[src/rtl/boot_loader_pkg.sv]
// rtl/boot_loader_pkg.sv - shared state encoding and default sizes for boot_loader
//
// Contents:
//   state_t          - loader FSM states IDLE, LOAD, DRAIN, DONE (2 bits)
//   DEF_ADDR_WIDTH   - default ROM/memory word address width
//   DEF_DATA_WIDTH   - default word width
//   DEF_WORDS        - default image length in words
package boot_loader_pkg;

   typedef enum logic [1:0] {
      IDLE  = 2'd0,
      LOAD  = 2'd1,
      DRAIN = 2'd2,
      DONE  = 2'd3
   } state_t;

   localparam int DEF_ADDR_WIDTH = 8;
   localparam int DEF_DATA_WIDTH = 8;
   localparam int DEF_WORDS      = 256;

endpackage

[src/rtl/boot_checksum.sv]
// rtl/boot_checksum.sv - running modular sum of loaded words with zero flag
//
// Ports:
//   clk   in   system clock
//   rst   in   synchronous active-high reset, clears the sum
//   clr   in   clear the sum (start of a new image)
//   add   in   accumulate data this cycle
//   data  in   DATA_WIDTH word to accumulate
//   zero  out  sum is currently zero
module boot_checksum #(
   parameter int DATA_WIDTH = 8
) (
   input  logic                  clk,
   input  logic                  rst,
   input  logic                  clr,
   input  logic                  add,
   input  logic [DATA_WIDTH-1:0] data,
   output logic                  zero
);

   logic [DATA_WIDTH-1:0] sum;

   always_ff @(posedge clk) begin
      if (rst || clr) begin
         sum <= '0;
      end else if (add) begin
         sum <= sum + data;
      end
   end

   assign zero = (sum == '0);

endmodule

[src/rtl/boot_loader.sv]
// rtl/boot_loader.sv - copies a fixed-size boot ROM image into memory, then releases the CPU
//
// Optional feature macro: BOOT_LOADER_CHECKSUM_EN (image checksum check, drives err)
//
// Ports:
//   clk        in   system clock, all logic on posedge
//   rst        in   synchronous active-high reset
//   rdy        in   one-cycle start pulse from the bootstrap pulse generator
//   rom_addr   out  boot ROM read address
//   rom_data   in   boot ROM data, valid one cycle after rom_addr
//   mem_we     out  memory write enable
//   mem_addr   out  memory write address
//   mem_wdata  out  memory write data
//   busy       out  copy in progress (LOAD or DRAIN)
//   done       out  image loaded
//   cpu_rst    out  CPU reset, high until a successful load completes
//   err        out  checksum failure (0 when the checksum is compiled out)
module boot_loader
   import boot_loader_pkg::*;
#(
   parameter int ADDR_WIDTH = DEF_ADDR_WIDTH,
   parameter int DATA_WIDTH = DEF_DATA_WIDTH,
   parameter int WORDS      = DEF_WORDS
) (
   input  logic                  clk,
   input  logic                  rst,
   input  logic                  rdy,
   output logic [ADDR_WIDTH-1:0] rom_addr,
   input  logic [DATA_WIDTH-1:0] rom_data,
   output logic                  mem_we,
   output logic [ADDR_WIDTH-1:0] mem_addr,
   output logic [DATA_WIDTH-1:0] mem_wdata,
   output logic                  busy,
   output logic                  done,
   output logic                  cpu_rst,
   output logic                  err
);

   // One extra bit so WORDS == 2**ADDR_WIDTH reaches its last index without wrapping.
   localparam logic [ADDR_WIDTH:0] LAST = (ADDR_WIDTH+1)'(WORDS - 1);
   localparam logic [ADDR_WIDTH:0] ONE  = (ADDR_WIDTH+1)'(1);

   state_t                state, state_next;
   logic [ADDR_WIDTH:0]   cnt, cnt_next;
   logic                  start_q;
   logic                  wr_en;
   logic [ADDR_WIDTH-1:0] wr_addr;

   // A start request is registered first; rdy only counts when the loader
   // is not already copying, so a pulse in LOAD/DRAIN is dropped here.
   always_ff @(posedge clk) begin
      if (rst) begin
         state   <= IDLE;
         cnt     <= '0;
         start_q <= 1'b0;
         wr_en   <= 1'b0;
         wr_addr <= '0;
      end else begin
         state   <= state_next;
         cnt     <= cnt_next;
         start_q <= rdy && ((state == IDLE) || (state == DONE));
         wr_en   <= (state == LOAD);
         if (state == LOAD) begin
            wr_addr <= cnt[ADDR_WIDTH-1:0];
         end
      end
   end

   always_comb begin
      state_next = state;
      cnt_next   = cnt;
      case (state)
         IDLE, DONE: begin
            if (start_q) begin
               state_next = LOAD;
               cnt_next   = '0;
            end
         end
         LOAD: begin
            if (cnt == LAST) begin
               state_next = DRAIN;
            end else begin
               cnt_next = cnt + ONE;
            end
         end
         DRAIN: begin
            state_next = DONE;
         end
         default: begin
            state_next = IDLE;
         end
      endcase
   end

   assign rom_addr  = cnt[ADDR_WIDTH-1:0];
   assign mem_we    = wr_en;
   assign mem_addr  = wr_addr;
   // ROM output is already registered; pass it straight through on the write cycle.
   assign mem_wdata = wr_en ? rom_data : '0;
   assign busy      = (state == LOAD) || (state == DRAIN);
   assign done      = (state == DONE);

`ifdef BOOT_LOADER_CHECKSUM_EN
   logic sum_zero;

   // The sum is cleared on the start edge and picks up the final word on
   // the same edge that enters DONE, so err is valid for the whole DONE state.
   boot_checksum #(
      .DATA_WIDTH (DATA_WIDTH)
   ) u_checksum (
      .clk  (clk),
      .rst  (rst),
      .clr  (start_q),
      .add  (wr_en),
      .data (rom_data),
      .zero (sum_zero)
   );

   assign err = (state == DONE) && !sum_zero;
`else
   assign err = 1'b0;
`endif

   assign cpu_rst = !((state == DONE) && !err);

endmodule

[config.mk]
export PLATFORM = asap7
export DESIGN_NAME = boot_loader
export DESIGN_NICKNAME = d
export VERILOG_FILES = /design/src/rtl/boot_loader_pkg.sv /design/src/rtl/boot_checksum.sv /design/src/rtl/boot_loader.sv
export SDC_FILE = /design/constraint.sdc
export NUM_CORES = 1
export LEC_CHECK = 0
export ABC_AREA = 0
export BUFFER_PORTS_ARGS = -buffer_cell BUFx2_ASAP7_75t_R
export CAP_MARGIN = 10
export CORE_ASPECT_RATIO = 1.5
export CORE_MARGIN = 2.5
export CORE_UTILIZATION = 52
export CORNER = BC
export DETAILED_ROUTE_END_ITERATION = 12
export PLACE_DENSITY = 0.83
export RECOVER_POWER = 25
export SYNTH_ARGS = -nofsm -noshare
export SYNTH_HDL_FRONTEND = slang
export SYNTH_SLANG_ARGS = --single-unit
[constraint.sdc]
# times in ps, capacitances in fF
create_clock -name clk -period 200 [get_ports clk]
set_input_delay 0 -clock clk [delete_from_list [all_inputs] [get_ports clk]]
set_output_delay 0 -clock clk [all_outputs]
set_load 5 [all_outputs]
==> flow_summary.ini <==
[detailed_routing]
ant_nets = 0
drt_first_pass_iters = 2
wl_per_cell_um = 1.89
drc_errors = 0
route.m3.wl_um = 214
dr_wl_m4_um = 43
detail_route.vias_per_cell = 6.03
totalWireLength_um = 428
wirelength_m2_um = 151
vias = 1368
drtIter0Drc = 62

[synthesis]
syn_area_um2 = 17.5
synth_top_area_share = 0.350
ys_types = 30
ys_ff_latch = 21
yosysWarningCount = 1
synth_async_sr_flop_share = 0
postSynthCellCount = 141
ys_seq_area_frac = 0.350
synth-main-ff-cell = DFFHQNx1
ys_top_cells_by_area = DFFHQNx1, OA211x2, INVx1
synth_nets = 152
syn_area_per_cell_um2 = 0.124
yosysTopAreaCell = DFFHQNx1

[worst_setup_path]
start_kind = flop
cp_data_arrival_time_ps = 215
timing.critical_path.fanout_max = 7
required_ps = 231
regToRegSetupSlack_ps = 16
cp-end-kind = flop
critPathKind = reg -> reg

[power]
irDropWorstVdd_mv = 9.86
power_frac_clock = 0.130
p_leak_nw = 13.9
switchingPower_mw = 0.343
combPwrFrac = 0.552
fin_total_pwr_mw = 0.813
p_seq_frac = 0.317
swShare = 0.422
powerDensity_nw_per_um2 = 37500
power.internal_mw = 0.470

[layout]
synthToLayoutAreaGrowth_pct = 23.8
fin_cells = 227
n_antenna_cell = 0
drive_gt1_frac = 0.548
fin_nets = 189

[sta]
setup_slack_ps = 15.5
period_minus_slack_ps = 184
grt_setup_unrepaired = no
clock.fmax_mhz = 5420
setup_tns_ps = 0
relSlewSlack = 0.860
period_share = 0.922
setup_violations = 0
hold_viol_final = 0
tightest_slew_ps = 44.8
finClkSkew_ps = 3.39
slew_violations = 0

[hold_path]
hold_path.class = in -> reg

[die]
dieWidth_um = 9.74
die-area_um2 = 118
design.core.area_um2 = 31.7
die_y_um = 12.1
pin_count = 40
row_count = 25
start_util = 0.552

[grt]
track_usage = 0.0426
overflow = 0
grt_max_degree = 16
grt_pass1_wl_um = 659
grt_pass1_vias = 1279

[job]
cap_violations = 0

[clock_network]
insertion_delay_ps = 36
cts_root_buf = BUFx2
cts_setup_buffers = 0
cts_tree = built
clk_pin_slew_ps = 29
cts.sinks = 21
cts_buffers = 3
clk_path_buf_depth = 2
cts-htree-levels = 1

[place]
numPortBuffers = 38
dp_cells = 218
dp_hpwl_um = 351
gp_congestion = 0.464
pre_cts_slack_ps = 15.0

[run_status]
run_status = completed
cells by family (layout without fill, tap and decap cells):
group / after synthesis / in the layout / share of synthesized area
buffers and inverters: 42 / 78 / 0.142
XOR/XNOR: 1 / 1 / 0.00917
flip-flops: 21 / 21 / 0.350
other: 1 / 1 / 0.00250
AND/OR/NAND/NOR: 45 / 45 / 0.246
AO/OA/AOI/OAI: 31 / 31 / 0.251
power groups by stage:
stage / logic, mW / registers, mW / clock network [mW]
after floorplan: 0.382 / 0.256 / 0
after global placement: 0.440 / 0.264 / 0
after detailed placement: 0.445 / 0.265 / 0
after CTS: 0.451 / 0.258 / 0.106
after global routing: 0.466 / 0.260 / 0.110
final: 0.449 / 0.258 / 0.106
worst max-delay path, stage by stage (launching register included):
cell,delay (ps)
DFFHQNx1,54
OR4x2,42
OA211x2,34
NOR3x1,21
AO211x2,27
metal layers:
metal  track usage  part of all wire
M2          0.0856              0.35
M3          0.0867              0.50
M4          0.0184              0.10
M5          0.0145             0.044
M6               0                 0
M7               0                 0
Yosys cell counts (all sizes together) (3+ instances only):
cell,instances
INV,26
NOR2,4
OR4,3
DFFHQN,21
AOI21,4
AND2,11
AND3,4
OA211,12
OA31,3
OAI22,3
BUF,16
OR3,12
OR2,5
layout make-up:
cell class                 instances  area (µm²)
inverter                          26        1.17
sequential                        21        6.12
tap                               50        1.46
tie                                1      0.0437
multi-input combinational         77        8.85
clock buffer                       4       0.452
timing repair buffer              48        3.57
fill                             159        10.0
state kept, by name, indices dropped and copies added (netlist names):
name,flops
cnt,9
mem_we,1
start_q,1
mem_addr,8
state,2
layout by cell type, fill, tap and decap left out:
cell type	Yosys	layout
OA21x2	2	2
AOI21x1	4	4
OR4x1	2	2
DFFHQNx1	21	21
INVx3	1	1
AO32x1	1	1
BUFx12	0	1
OR5x1	2	2
INVx1	25	25
AND3x1	4	4
OA31x2	3	3
BUFx3	0	5
NOR2x1	3	3
XNOR2x2	1	1
TIELOx1	1	1
OR3x4	2	2
AND2x2	11	11
NOR3x1	1	1
NOR2x2	1	1
OAI22x1	3	3
OAI21x1	1	1
OR4x2	1	1
OA221x2	2	2
BUFx2	14	46
OR3x1	10	10
AND4x2	1	1
AO211x2	1	1
OA211x2	12	12
OA33x2	2	2
OR2x2	5	5
NAND2x1	2	2
metrics by stage:
stage          utilization  hold WS (ps)  cell area [µm²]
6_report             0.683         0.366             21.7
5_1_grt              0.683         0.481             21.7
4_1_cts              0.683         0.272             21.7
3_5_place_dp         0.657          12.3             20.8
3_3_place_gp         0.657          11.9             20.8
2_1_floorplan            -        -0.538             17.5
worst paths after layout:
| check | startpoint | endpoint | cells after the start |
|---|---|---|---|
| worst max-delay path | cnt[0] | cnt[2] | 4 |
| worst min-delay path | rst | cnt[1] | 4 |
| worst max register to register | cnt[0] | cnt[2] | 4 |
| worst min register to register | mem_addr[6] | mem_addr[6] | 2 |
what timing repair did:
action | in CTS | in global routing
hold endpoints to repair | 8 | 0
gates resized for setup | 0 | 0
hold buffers | 5 | 0
No activity file was read; power rests on OpenSTA's default activity.
